===== src/rtl/digit_sequencer_if.sv =====
// Pin-side bundle between the board inputs, the digit sequencer and the 7-segment decoder.
interface digit_sequencer_if;
    localparam int unsigned DIGIT_W = 4;

    logic               ena;
    logic               run_btn;
    logic               dir;
    logic               clr;
    logic [DIGIT_W-1:0] counter;
    logic               tick;
    logic               running;

    modport master (output ena, run_btn, dir, clr, input counter, tick, running);
    modport slave  (input ena, run_btn, dir, clr, output counter, tick, running);
endinterface


===== src/rtl/digit_sequencer.sv =====
// Digit sequencer: debounced run/pause button, prescaled wrapping 0..MAX_VAL digit counter.
// Optional macro SEQ_PINGPONG_EN: bounce between 0 and MAX_VAL instead of wrapping,
// with the direction latched from dir when a run starts.
module digit_sequencer #(
    parameter int unsigned PRESCALE   = 4,
    parameter int unsigned PRESCALE_W = 24,
    parameter int unsigned MAX_VAL    = 7,
    parameter int unsigned DEBOUNCE   = 3
) (
    input  logic             clk,
    input  logic             rst_n,
    digit_sequencer_if.slave bus
);
    localparam int unsigned               DIGIT_W       = 4;
    localparam int unsigned               DB_W          = $clog2(DEBOUNCE + 1);
    localparam logic [DIGIT_W-1:0]        MAX_DIGIT     = DIGIT_W'(MAX_VAL);
    localparam logic [PRESCALE_W-1:0]     PRESCALE_LAST = PRESCALE_W'(PRESCALE - 1);
    localparam logic [DB_W-1:0]           DB_LAST       = DB_W'(DEBOUNCE - 1);

    typedef enum logic [1:0] {
        IDLE  = 2'd0,
        RUN   = 2'd1,
        PAUSE = 2'd2
    } state_t;

    state_t                state_q, state_d;
    logic [1:0]            sync_q;
    logic                  stable_q;
    logic                  stable_prev_q;
    logic [DB_W-1:0]       db_cnt_q;
    logic                  press_c;
    logic                  step_c;
    logic [PRESCALE_W-1:0] presc_q, presc_d;
    logic [DIGIT_W-1:0]    counter_q, counter_d;
    logic                  tick_q, tick_d;
    logic                  running_q;
`ifdef SEQ_PINGPONG_EN
    logic                  up_q, up_d;
`endif

    // Two-flop synchronizer; keeps sampling even while ena is low.
    always_ff @(posedge clk or negedge rst_n) begin
        if (!rst_n) begin
            sync_q <= 2'b00;
        end else begin
            sync_q <= {sync_q[0], bus.run_btn};
        end
    end

    // Debounce: accept a new level after DEBOUNCE consecutive differing samples.
    always_ff @(posedge clk or negedge rst_n) begin
        if (!rst_n) begin
            stable_q      <= 1'b0;
            stable_prev_q <= 1'b0;
            db_cnt_q      <= '0;
        end else if (bus.ena) begin
            stable_prev_q <= stable_q;
            if (sync_q[1] == stable_q) begin
                db_cnt_q <= '0;
            end else if (db_cnt_q == DB_LAST) begin
                stable_q <= sync_q[1];
                db_cnt_q <= '0;
            end else begin
                db_cnt_q <= db_cnt_q + DB_W'(1);
            end
        end
    end

    // One-cycle press on a rising accepted level; held off while disabled.
    assign press_c = bus.ena & stable_q & ~stable_prev_q;

    // Next state, prescaler and digit; priority clr > press > step.
    always_comb begin
        state_d   = state_q;
        presc_d   = presc_q;
        counter_d = counter_q;
        tick_d    = 1'b0;
        step_c    = 1'b0;
`ifdef SEQ_PINGPONG_EN
        up_d      = up_q;
`endif
        if (bus.ena) begin
            if (bus.clr) begin
                state_d   = IDLE;
                presc_d   = '0;
                counter_d = '0;
`ifdef SEQ_PINGPONG_EN
                up_d      = 1'b1;
`endif
            end else begin
                if (state_q == RUN) begin
                    if (presc_q == PRESCALE_LAST) begin
                        presc_d = '0;
                        step_c  = 1'b1;
                    end else begin
                        presc_d = presc_q + PRESCALE_W'(1);
                    end
                end
                if (press_c) begin
                    unique case (state_q)
                        IDLE: begin
                            state_d = RUN;
`ifdef SEQ_PINGPONG_EN
                            up_d    = bus.dir;
`endif
                        end
                        RUN:     state_d = PAUSE;
                        PAUSE:   state_d = RUN;
                        default: state_d = IDLE;
                    endcase
                end else if (step_c) begin
                    tick_d = 1'b1;
`ifdef SEQ_PINGPONG_EN
                    if (up_q) begin
                        if (counter_q == MAX_DIGIT) begin
                            counter_d = MAX_DIGIT - DIGIT_W'(1);
                            up_d      = 1'b0;
                        end else begin
                            counter_d = counter_q + DIGIT_W'(1);
                        end
                    end else begin
                        if (counter_q == '0) begin
                            counter_d = DIGIT_W'(1);
                            up_d      = 1'b1;
                        end else begin
                            counter_d = counter_q - DIGIT_W'(1);
                        end
                    end
`else
                    if (bus.dir) begin
                        counter_d = (counter_q == MAX_DIGIT) ? '0 : counter_q + DIGIT_W'(1);
                    end else begin
                        counter_d = (counter_q == '0) ? MAX_DIGIT : counter_q - DIGIT_W'(1);
                    end
`endif
                end
            end
        end
    end

    // State register and registered outputs.
    always_ff @(posedge clk or negedge rst_n) begin
        if (!rst_n) begin
            state_q   <= IDLE;
            presc_q   <= '0;
            counter_q <= '0;
            tick_q    <= 1'b0;
            running_q <= 1'b0;
`ifdef SEQ_PINGPONG_EN
            up_q      <= 1'b1;
`endif
        end else begin
            state_q   <= state_d;
            presc_q   <= presc_d;
            counter_q <= counter_d;
            tick_q    <= tick_d;
            running_q <= (state_d == RUN);
`ifdef SEQ_PINGPONG_EN
            up_q      <= up_d;
`endif
        end
    end

    assign bus.counter = counter_q;
    assign bus.tick    = tick_q;
    assign bus.running = running_q;

endmodule


===== src/flat_wrapper.sv =====
// flat-port wrapper written by rule: the top's interface ports become plain ports
module digit_sequencer_flat 
#(
    parameter int unsigned PRESCALE   = 4,
    parameter int unsigned PRESCALE_W = 24,
    parameter int unsigned MAX_VAL    = 7,
    parameter int unsigned DEBOUNCE   = 3
)
  (clk, rst_n, bus_ena, bus_run_btn, bus_dir, bus_clr, bus_counter, bus_tick, bus_running);
  digit_sequencer_if bus_i ();
  input  logic clk;
  input  logic rst_n;
  input wire logic [$bits(bus_i.ena)-1:0] bus_ena;
  input wire logic [$bits(bus_i.run_btn)-1:0] bus_run_btn;
  input wire logic [$bits(bus_i.dir)-1:0] bus_dir;
  input wire logic [$bits(bus_i.clr)-1:0] bus_clr;
  output wire logic [$bits(bus_i.counter)-1:0] bus_counter;
  output wire logic [$bits(bus_i.tick)-1:0] bus_tick;
  output wire logic [$bits(bus_i.running)-1:0] bus_running;
  assign bus_i.ena = bus_ena;
  assign bus_i.run_btn = bus_run_btn;
  assign bus_i.dir = bus_dir;
  assign bus_i.clr = bus_clr;
  assign bus_counter = bus_i.counter;
  assign bus_tick = bus_i.tick;
  assign bus_running = bus_i.running;
  digit_sequencer #(.PRESCALE(PRESCALE), .PRESCALE_W(PRESCALE_W), .MAX_VAL(MAX_VAL), .DEBOUNCE(DEBOUNCE)) u_core (.clk(clk), .rst_n(rst_n), .bus(bus_i));
endmodule

===== config.mk =====
export PLATFORM = ihp-sg13g2
export DESIGN_NAME = digit_sequencer_flat
export DESIGN_NICKNAME = d
export VERILOG_FILES = /design/src/rtl/digit_sequencer_if.sv /design/src/rtl/digit_sequencer.sv /design/src/flat_wrapper.sv
export SDC_FILE = /design/constraint.sdc
export NUM_CORES = 1
export LEC_CHECK = 0
export ABC_AREA = 1
export BUFFER_PORTS_ARGS = -buffer_cell sg13g2_buf_2
export CAP_MARGIN = 25
export CORE_UTILIZATION = 63
export CTS_CLUSTER_SIZE = 5
export DETAILED_ROUTE_END_ITERATION = 8
export GPL_TIMING_DRIVEN = 0
export HOLD_SLACK_MARGIN = 0.1
export PLACE_DENSITY = 0.85
export SYNTH_ARGS = -nofsm -noshare
export SYNTH_HDL_FRONTEND = slang
export SYNTH_SLANG_ARGS = --single-unit

===== constraint.sdc =====
create_clock -name clk -period 2.7 [get_ports clk]
set_input_delay 0.405 -clock clk [delete_from_list [all_inputs] [get_ports clk]]
set_output_delay 0.405 -clock clk [all_outputs]
set_load 0.02 [all_outputs]

* Word-level counts from Yosys, hierarchy flattened
Index checks and enable logic that the tools add are counted.
** Cells by class
- $add $sub $neg :: 4
- Eq/ne operators :: 8
- Muxes and demuxes :: 23
- Bitwise gates (word level) :: 4
- Reduce and logical (&&, ||, !) cells :: 8
** Operators by type and width (number)
- two-way mux 24 bit :: 3
- adder 24 x 1 -> 24 bit, second input constant :: 1
- equality test 24 x 2 -> 1 bit, second input constant :: 1
- two-way mux 4 bit :: 6
- two-way mux 2 bit :: 5
- two-way mux 1 bit :: 8
- AND reduction 3 bit :: 2
- adder 4 x 1 -> 4 bit, second input constant :: 1
- equality test 2 x 1 -> 1 bit, second input constant :: 2
- equality test 2 bit, second input constant :: 2
- equality test 4 x 3 -> 1 bit, second input constant :: 1
- zero test 4 bit :: 1
- one-hot mux 2 bit (2 select lines) :: 1
- nonzero test 2 bit :: 2
- subtractor 4 x 1 -> 4 bit, second input constant :: 1
- adder 2 x 1 -> 2 bit, second input constant :: 1
- AND 1 bit :: 2
- zero test 2 bit :: 1
- != test 2 bit, second input constant :: 1
- NOT 1 bit :: 2
- AND reduction 2 bit :: 1
- OR reduction 2 bit :: 1
- equality test 1 bit :: 1
** Word-level totals
- Flip-flop bits (word level) :: 38
- Output and inout port bits :: 6
- Logic and storage cells :: 56

* Longest topological paths before layout
Gate-level depths: netlist (run 1).
- Word-level depth :: 9
- Mapped depth :: 12

* Worst setup path before layout (run 1)
Ideal clock, no wire load.
- Kind :: input port to flip-flop
- Start point :: input bus_ena
- End point :: register u_core.presc_q[18]
- Arrival time :: 1.577 ns
- Slack :: 1.004 ns
- Stages on the path :: 10
- Path through :: buf_8 nand3_1 nand2_2 nand4_1 nor3_2 nand4_1 nor3_2 nand3_1 nand2_1 nor2b_2
** Between the ends
- Longest elaborated chain between the ends :: 1
** Ends and longest elaborated chain
- from (decl) :: line flat_wrapper.sv:13 : input wire logic [$bits(bus_i.ena)-1:0] bus_ena;
- AND reduction 2 bit (no source line)
- to (signal assigned) :: line digit_sequencer.sv:154 : presc_q <= presc_d;
- to (decl) :: line digit_sequencer.sv:33 : logic [PRESCALE_W-1:0] presc_q, presc_d;
Every way passes these cells.
A chain may end at the register's enable or synchronous reset.

* Worst setup path in the final report (run 1)
Same ends and word-level chain as after synthesis.

==> out/metrics.cfg, run 1 <==
[logic_synthesis]
yosys-top-cells-count = 41 x inv_1, 38 x dfrbpq_1, 26 x nor2_1, 23 x nand2_1, 16 x nor3_1
synthCells = 215
syn_area_um2 = 3340
yosys_register_bits = 38
synth_cell_types = 26
synth_most_common_cell = inv_1
synth_top_area_cell = dfrbpq_1
yosysSeqAreaShare_pct = 55.7
synth_nets = 221
avgSynthCellArea_um2 = 15.5
synthFlopType = dfrbpq_1
synth.top_cell.area_share_pct = 55.7
synthTopCellsByArea = dfrbpq_1 56%, inv_1 6.7%, nor2_1 5.6%
yosys_warnings = 1

[grt]
antenna_found_initial = 0
grt_start_max_net_pins = 9
grt_pass1_vias = 1482
grt_usage_pct = 7.05
grt_overflow = 0
grt_pass1_wl_um = 8620

[floorplan]
pin_count = 12
dieArea_um2 = 11600
core_area_um2 = 4930
dieWidth_um = 108
tapCellCount = 0
start_util_pct = 67.7
row_count = 18
die_y_um = 108

[layout]
multi_input_area_um2 = 1220
diodes = 0
drive_gt1_share_pct = 11.0
num-fill-cells = 226
final_nets = 252
synthToLayoutAreaGrowth_pct = 9.13
stdcell_count = 246
regArea_um2 = 1860

[clocking]
cts_tree = built
clk_latency_ns = 0.22
path_clk_slew_ns = 0.04
htreeDepth = 3
cts_resized = 0
cts_buffer_depth = 2
root_buffer = buf_4
hold_buffers = 0
cts_made_buffers = 9
postCtsSetupBuffers = 0
clock_sinks = 38

[placed_design]
dp_hpwl_um = 4000
port_buffers = 10
gp_congestion = 0.451
placed_cells = 235

[power]
ir_drop_v = 0.00405
p_per_area_nw_per_um2 = 347
leakage_nw = 97.1

[setup_path]
startpoint_type = primary input
cp.arrival_ns = 2.18
critPathCaptureType = flip-flop
crit_fanout = 8
required_ns = 2.80
criticalPathCategory = primary input to flip-flop

[timing]
drv_fanout = 0
fin_crit_ns = 2.08
slew_headroom_pct = 90.8
tightest_slew_ns = 0.232
rsz0062_at_grt = no
max_freq_ghz = 0.481
fin_setup_tns_ns = 0
hold_violations = 0
report.final.slew_viol_count = 0
skew_ns = 0.00774
setup_viol = 0
post-route-period-util_pct = 77.1

[detailed_routing]
drtAntennaViolNets = 0
routed_wl_um = 5160
first_pass_iters = 4
drt_iter0_markers = 124
drc = 0
vias = 1499
wl_per_cell_um = 21.0
routed_via_density = 6.09

[min_path]
hold_path.class = flip-flop to flip-flop

[run]
drv_cap = 0

[run_status]
status = completed

## layout make-up
class / instances / area share [%]
Sequential cell: 38 / 51.1
Clock buffer: 9 / 3.58
Buffer: 2 / 0.846
Clock inverter: 2 / 0.299
Multi-Input combinational cell: 133 / 33.4
Inverter: 42 / 6.32
Timing Repair Buffer: 20 / 4.48
## layer usage
metal   track usage (%)  wire length (µm)  part of all wire (%)  vias to the layer above
Metal5                0                22                  0.43                        -
Metal4            0.212               317                   6.1                        3
Metal3             9.69              1980                    38                       48
Metal2             19.5              2840                    55                      660
Metal1                -                 -                     -                      788
## final timing paths
check	startpoint	endpoint	slack, ns	depth (start not counted)
max in group asynchronous	rst_n	u_core.sync_q[0]	1.70	4
worst min-delay path	u_core.sync_q[0]	u_core.sync_q[1]	0.20	0
worst min register to register	u_core.sync_q[0]	u_core.sync_q[1]	0.20	0
worst max register to register	u_core.state_q[0]	u_core.presc_q[18]	0.82	10
min in group asynchronous	rst_n	u_core.presc_q[6]	0.46	2
worst max-delay path	bus_ena	u_core.presc_q[18]	0.62	12
## report_power, final
part / switching [mW] / total (mW) / internal, mW
Sequential: 0.0286 / 0.885 / 0.856
Combinational: 0.0829 / 0.136 / 0.0528
Clock: 0.122 / 0.246 / 0.124
## logic make-up (layout without fill, tap and decap cells)
family	count (synthesis)	count (layout)	synth area share, %
and+or+nand+nor	104	104	27.3
AOI/OAI and AO/OA	24	24	6.84
xor gates and xnor gates	4	4	1.74
DFF	38	38	55.7
muxes	1	1	0.543
buffers and inverters	44	75	7.82
## state kept, by name, indices dropped and copies added (netlist names)
signal and count:
u_core.presc_q 24, u_core.bus.counter 4, u_core.db_cnt_q 2, u_core.state_q 2
u_core.sync_q 2, u_core.bus.running 1, u_core.bus.tick 1, u_core.stable_prev_q 1
u_core.stable_q 1
## placed cells by master, fill, tap and decap left out
master,instances
o21ai_1,13
buf_1,11
nor3_1,16
a21oi_1,8
buf_4,9
mux2_1,1
nand2_1,23
a221oi_1,1
nand2b_1,2
nor2_1,26
inv_1,43
and2_1,1
xnor2_1,3
nand4_1,9
nor2b_1,4
dfrbpq_1,38
a22oi_1,1
nand3b_1,1
buf_8,1
nor4_1,5
nand2_2,2
xor2_1,1
a21o_1,1
buf_2,10
nor3_2,3
nand3_1,11
inv_2,1
nor2b_2,1
## per-stage QoR
stage               hold slack (ns)  instance area, µm²  total power [mW]  worst slack, ns  util (%)
floorplan                     0.184                3340             0.982             1.00         -
global placement              0.186                3430              1.01            0.775      69.6
detailed placement            0.185                3500              1.03            0.416      71.0
CTS                           0.196                3650              1.27            0.635      73.9
global route                  0.198                3650              1.32            0.385      73.9
finish                        0.196                3650              1.27            0.619      73.9
## critical path, stage by stage
cell,delay (ns)
buf_8,0.05
buf_1,0.15
nand3_1,0.19
nand2_2,0.07
buf_1,0.17
nand4_1,0.25
nor3_2,0.17
nand4_1,0.21
nor3_2,0.18
nand3_1,0.14
nand2_1,0.07
nor2b_2,0.12
Power figures use the tool's default switching activity.
==> run 2, diff against run 1 <==
Settings changed: ABC_AREA 1 to 0, CORE_ASPECT_RATIO from default to 0.7, CORE_UTILIZATION 63 to 54, PLACE_DENSITY 0.85 to 0.76.
Clock period 2.7 ns to 1.7 ns, I/O delays scaled along.
==> out/metrics.cfg, run 2 <==
[floorplan]
core_area_um2 = 6730  ; +36%
pin_count = 12  ; unchanged
dieWidth_um = 134  ; +24%
row_count = 18  ; unchanged
start_util_pct = 55.3  ; -12 points
die_y_um = 104  ; -3.1%
tapCellCount = 0  ; unchanged
dieArea_um2 = 14000  ; +21%

[timing]
report.final.slew_viol_count = 0  ; unchanged
rsz0062_at_grt = no
max_freq_ghz = 0.661
post-route-period-util_pct = 89.0
hold_violations = 0  ; unchanged
fin_setup_tns_ns = 0  ; unchanged
slew_headroom_pct = 90.2  ; -0.58 points
tightest_slew_ns = 0.246  ; +0.0146 ns
skew_ns = 0.00525  ; -0.00248 ns
fin_crit_ns = 1.51
hold_ws_ns = 0.198  ; +0.00157 ns
drv_fanout = 0  ; unchanged
setup_viol = 0  ; unchanged

[logic_synthesis]
yosysSeqAreaShare_pct = 50.0  ; -5.7 points
synth.top_cell.area_share_pct = 50.0  ; -5.7 points
yosys_register_bits = 38  ; unchanged
synth_top_area_cell = dfrbpq_1
yosys_warnings = 1  ; unchanged
yosys-top-cells-count = 38 x dfrbpq_1, 28 x nor2_1, 22 x nand2_1, 19 x xnor2_1, 14 x nor4_1
synth_most_common_cell = dfrbpq_1
synthCells = 217  ; +0.93%
avgSynthCellArea_um2 = 17.1  ; +10%
synthTopCellsByArea = dfrbpq_1 50%, xnor2_1 7.4%, nor2_1 5.5%
synth_nets = 223  ; +0.90%
synth_cell_types = 31  ; +19%
synthFlopType = dfrbpq_1
syn_area_um2 = 3720  ; +11%

[run]
drv_cap = 0  ; unchanged

[layout]
largest_reg_flops = 24  ; unchanged
drive_gt1_share_pct = 13.4  ; +2.4 points
design_area_um2 = 4080  ; +12%
layout_common_cells = 38 x dfrbpq_1, 28 x nor2_1, 22 x nand2_1
diodes = 0  ; unchanged
regMostFlops = u_core.presc_q
num-fill-cells = 359  ; +59%
final_nets = 260  ; +3.2%
stdcell_count = 254  ; +3.3%
synthToLayoutAreaGrowth_pct = 9.61
final_common_cell = dfrbpq_1

[setup_path]
required_ns = 1.80  ; -1.00 ns
regToRegSetupSlack_ns = 0.19  ; -0.63 ns
criticalPathCategory = flip-flop to flip-flop
startpoint_type = flip-flop
cp.arrival_ns = 1.61  ; -0.57 ns
crit_fanout = 8  ; unchanged
critPathCaptureType = flip-flop

[detailed_routing]
drt_iter0_markers = 177  ; +43%
first_pass_iters = 4  ; unchanged
vias = 1625  ; +8.4%
drtAntennaViolNets = 0  ; unchanged
routed_wl_um = 6000  ; +16%
routed_via_density = 6.40  ; +5.0%
wl_per_cell_um = 23.6  ; +13%
drc = 0  ; unchanged

[grt]
antenna_found_initial = 0  ; unchanged
grt_use_metal4_pct = 0.136  ; -0.076 points
grt_overflow = 0  ; unchanged
grt_pass1_wl_um = 10400  ; +21%
grt_pass1_vias = 1724  ; +16%
grtUsagemetal2_pct = 16.4  ; -3.1 points
grt_start_max_net_pins = 9  ; unchanged
use_metal3_pct = 11.0  ; +1.3 points
top_usage_layer = Metal2
grt_usage_pct = 6.72  ; -0.33 points

[clocking]
path_clk_slew_ns = 0.04  ; about the same
cts_resized = 0  ; unchanged
htreeDepth = 3  ; unchanged
cts_made_buffers = 9  ; unchanged
cts_buffer_depth = 2  ; unchanged
cts_tree = built
clock_sinks = 38  ; unchanged
root_buffer = buf_4
clk_latency_ns = 0.22  ; about the same

[placed_design]
dp_hpwl_um = 4590  ; +15%
gp_congestion = 0.450  ; -0.22%
place_area_um2 = 3920  ; +12%
placed_cells = 242  ; +3.0%
port_buffers = 10  ; unchanged

[run_status]
status = completed

[power]
ir_drop_v = 0.00828  ; +100%
leakage_nw = 181  ; +87%
p_per_area_nw_per_um2 = 522  ; +50%

[min_path]
hold_path.class = flip-flop to flip-flop

[run 2: changes by cell type in the layout (fill, tap and decap cells not counted), sizes merged, moves of 4 or more]
cell	previous run	this run
inv	44	9
xnor2	3	19
nor4	5	19
buf	31	43
nor3	19	7
or4	0	5
nand3	11	7
nand4	9	5
[run 2: power by group]
part	switching, mW	internal (mW)
Sequential	0.0786	1.37
Combinational	0.160	0.134
Clock	0.191	0.197
Total	0.429	1.70
[run 2: cell families after synthesis]
logic type / count (synthesis) / share of synthesized area (%)
simple gates: 114 / 29.5
flops: 38 / 50.0
compound gates: 24 / 6.43
xor+xnor: 21 / 8.19
buf+inv: 16 / 3.95
mux: 4 / 1.95
[run 2: path summary, 6_finish.rpt]
kind	depth (start not counted)	endpoint	startpoint
min in group asynchronous	2	u_core.presc_q[23]	rst_n
worst max-delay path	8	u_core.presc_q[16]	u_core.presc_q[4]
worst min register to register	0	u_core.sync_q[1]	u_core.sync_q[0]
worst min-delay path	0	u_core.sync_q[1]	u_core.sync_q[0]
worst max register to register	8	u_core.presc_q[16]	u_core.presc_q[4]
max in group asynchronous	3	u_core.presc_q[19]	rst_n
[run 2: critical path: stages (launching register included)]
cell and delay, ns:
dfrbpq_1 0.25, nand4_1 0.18, or4_1 0.25, buf_4 0.10, buf_8 0.08, buf_1 0.16, nor4_2 0.18, xnor2_1 0.12
nor2_1 0.06
[run 2: per-layer routing]
layer	part of all wire, %	up-vias	routed length (µm)
Metal3	47	39	2790
Metal1	-	864	-
Metal5	0.63	-	38
Metal2	50	718	3000
Metal4	2.8	4	166
[run 2: area by class of cell]
class	count	area [µm²]	area share (%)
flip-flops and latches	38	1860	45.6
multi-input cells	163	1710	42.0
repair buffers	26	216	5.29
clock buffers	9	131	3.20
plain buffers	9	107	2.62
inverters	7	39.9	0.979
clock inverters	2	10.9	0.267
[run 2: through the flow]
stage	util (%)	total power [mW]	worst slack, ns
after floorplan	-	1.65	0.499
after global placement	56.7	1.73	0.375
after detailed placement	58.3	1.75	0.117
after CTS	60.4	2.14	0.182
after global routing	60.6	2.23	0.0343
final	60.6	2.13	0.188
[run 2: what timing repair did]
item                                   CTS  global route
endpoints found under the hold margin    0             1
hold buffers                             0             1
setup buffers                            0             0
==> run 3, diff against run 2 <==
Settings changed: BUFFER_PORTS_ARGS -buffer_cell sg13g2_buf_2 to default, CORE_UTILIZATION 54 to 56, DONT_BUFFER_PORTS from default to 1, PLACE_DENSITY 0.76 to 0.77, SKIP_LAST_GASP from default to 1.
==> out/metrics.cfg, run 3 (synthesized netlist as in run 2, its figures left out) <==
[run_status]
status = completed

[floorplan]
tapCellCount = 0  ; unchanged
dieWidth_um = 132  ; -1.3%
start_util_pct = 59.7  ; +4.4 points
row_count = 17  ; -1
die_y_um = 103  ; -1.2%
pin_count = 12  ; unchanged
dieArea_um2 = 13700  ; -2.5%
core_area_um2 = 6230  ; -7.4%

[timing]
report.final.slew_viol_count = 0  ; unchanged
slew_headroom_pct = 90.0  ; -0.15 points
tightest_slew_ns = 0.250  ; +0.00369 ns
fin_crit_ns = 1.52  ; +0.00589 ns
fin_setup_tns_ns = 0  ; unchanged
drv_fanout = 0  ; unchanged
rsz0062_at_grt = no
setup_viol = 0  ; unchanged
hold_violations = 0  ; unchanged
post-route-period-util_pct = 89.3  ; +0.35 points
skew_ns = 0.00488  ; -0.000377 ns
max_freq_ghz = 0.659  ; -0.39%

[layout]
diodes = 0  ; unchanged
synthToLayoutAreaGrowth_pct = 6.00
regMostFlops = u_core.presc_q
largest_reg_flops = 24  ; unchanged
drive_gt1_share_pct = 10.1  ; -3.3 points
final_nets = 244  ; -6.2%
post-route-util_pct = 63.3  ; +2.7 points
stdcell_count = 238  ; -6.3%
final_common_cell = dfrbpq_1
layout_common_cells = 38 x dfrbpq_1, 28 x nor2_1, 22 x nand2_1

[clocking]
root_buffer = buf_4
cts_made_buffers = 9  ; unchanged
postCtsSetupBuffers = 0  ; unchanged
clk_latency_ns = 0.23  ; about the same
cts_buffer_depth = 2  ; unchanged
cts_tree = built
htreeDepth = 3  ; unchanged
path_clk_slew_ns = 0.04  ; about the same
clock_sinks = 38  ; unchanged

[grt]
grt_start_max_net_pins = 39  ; +30
use_metal3_pct = 11.1  ; +0.11 points
grt_use_metal4_pct = 0.208  ; +0.072 points
antenna_found_initial = 0  ; unchanged
grtUsagemetal2_pct = 16.0  ; -0.39 points
grt_overflow = 0  ; unchanged
top_usage_layer = Metal2
grt_pass1_vias = 1663  ; -3.5%
grt_usage_pct = 6.67  ; -0.045 points
grt_pass1_wl_um = 10100  ; -2.4%

[power]
p_per_area_nw_per_um2 = 538  ; +3.1%
ir_drop_v = 0.00343  ; -59%
leakage_nw = 159  ; -13%

[detailed_routing]
routed_wl_um = 6090  ; +1.5%
dr_wl_metal4_um = 148  ; -11%
vias = 1603  ; -1.4%
route.metal3.wl_um = 2840  ; +1.9%
routed_via_density = 6.74  ; +5.3%
drt_iter0_markers = 103  ; -42%
drtAntennaViolNets = 0  ; unchanged
drc = 0  ; unchanged
first_pass_iters = 4  ; unchanged
wl_per_cell_um = 25.6  ; +8.3%
metal2_length_um = 3100  ; +3.2%

[placed_design]
gp_congestion = 0.439  ; -2.4%
placed_cells = 226  ; -6.6%
dp_hpwl_um = 4550  ; -0.92%
port_buffers = 0  ; -10

[min_path]
hold_path.class = primary input to async pin

[setup_path]
rr_endpoint = u_core.presc_q[16]
r2r_cells = 8  ; unchanged
startpoint_type = flip-flop
required_ns = 1.81  ; about the same
crit_fanout = 8  ; unchanged
critPathCaptureType = flip-flop
timing.rr.start = u_core.presc_q[5]
criticalPathCategory = flip-flop to flip-flop
regToRegSetupSlack_ns = 0.18  ; about the same
cp.arrival_ns = 1.63  ; +0.02 ns

[run]
drv_cap = 0  ; unchanged

==> run 3: changes by cell type in the layout (fill, tap and decap cells not counted) <==
cell / previous run / this run
buf_1: 18 / 12
buf_2: 12 / 2
==> run 3: cell type report <==
class                   instances  area [µm²]
inverters                       7        39.9
plain buffers                   9         107
repair buffers                 10        81.6
fillers                       317        2290
multi-input cells             163        1710
flip-flops and latches         38        1860
clock inverters                 2        10.9
clock buffers                   9         131
==> run 3: critical path: stages, from the launching register on <==
cell and delay [ns]:
dfrbpq_1 0.24, nand4_1 0.21, or4_1 0.25, buf_4 0.10, buf_8 0.08, buf_1 0.17
nor4_2 0.19, xnor2_1 0.13, nor2_1 0.05
==> run 3: power by group <==
| part | internal [mW] | switching (mW) |
|---|---|---|
| logic | 0.125 | 0.148 |
| registers | 1.37 | 0.0906 |
| clock network | 0.197 | 0.194 |
==> run 3: through the flow <==
| step | hold WS, ns | instance area (µm²) | total power, mW | worst slack [ns] |
|---|---|---|---|---|
| 4_1_cts | 0.127 | 3940 | 2.13 | 0.150 |
| 2_1_floorplan | 0.184 | 3720 | 1.65 | 0.499 |
| 6_report | 0.124 | 3940 | 2.12 | 0.182 |
| 3_5_place_dp | 0.188 | 3790 | 1.74 | 0.122 |
| 3_3_place_gp | 0.184 | 3720 | 1.70 | 0.390 |
| 5_1_grt | 0.101 | 3940 | 2.21 | 0.0679 |
==> run 3: what timing repair did <==
action / 4_1_cts / 5_1_grt
endpoints found under the hold margin: 1 / 0
hold buffers: 1 / 0
resized for setup: 0 / 0
==> run 3: worst max path at each step <==
stage | start | endpoint | slack [ns]
2_1_floorplan | u_core.presc_q[5] | u_core.presc_q[20] | 0.50
3_3_place_gp | u_core.presc_q[4] | u_core.presc_q[20] | 0.39
3_5_place_dp | bus_ena | u_core.presc_q[4] | 0.12
4_1_cts | u_core.presc_q[4] | u_core.presc_q[14] | 0.15
5_1_grt | u_core.state_q[0] | u_core.presc_q[15] | 0.07
6_report | u_core.presc_q[5] | u_core.presc_q[16] | 0.18
==> run 3: metal layers <==
metal   share of wire (%)  vias to the layer above
Metal5                  0                        -
Metal4                2.4                        0
Metal3                 47                       40
Metal2                 51                      730
Metal1                  -                      833
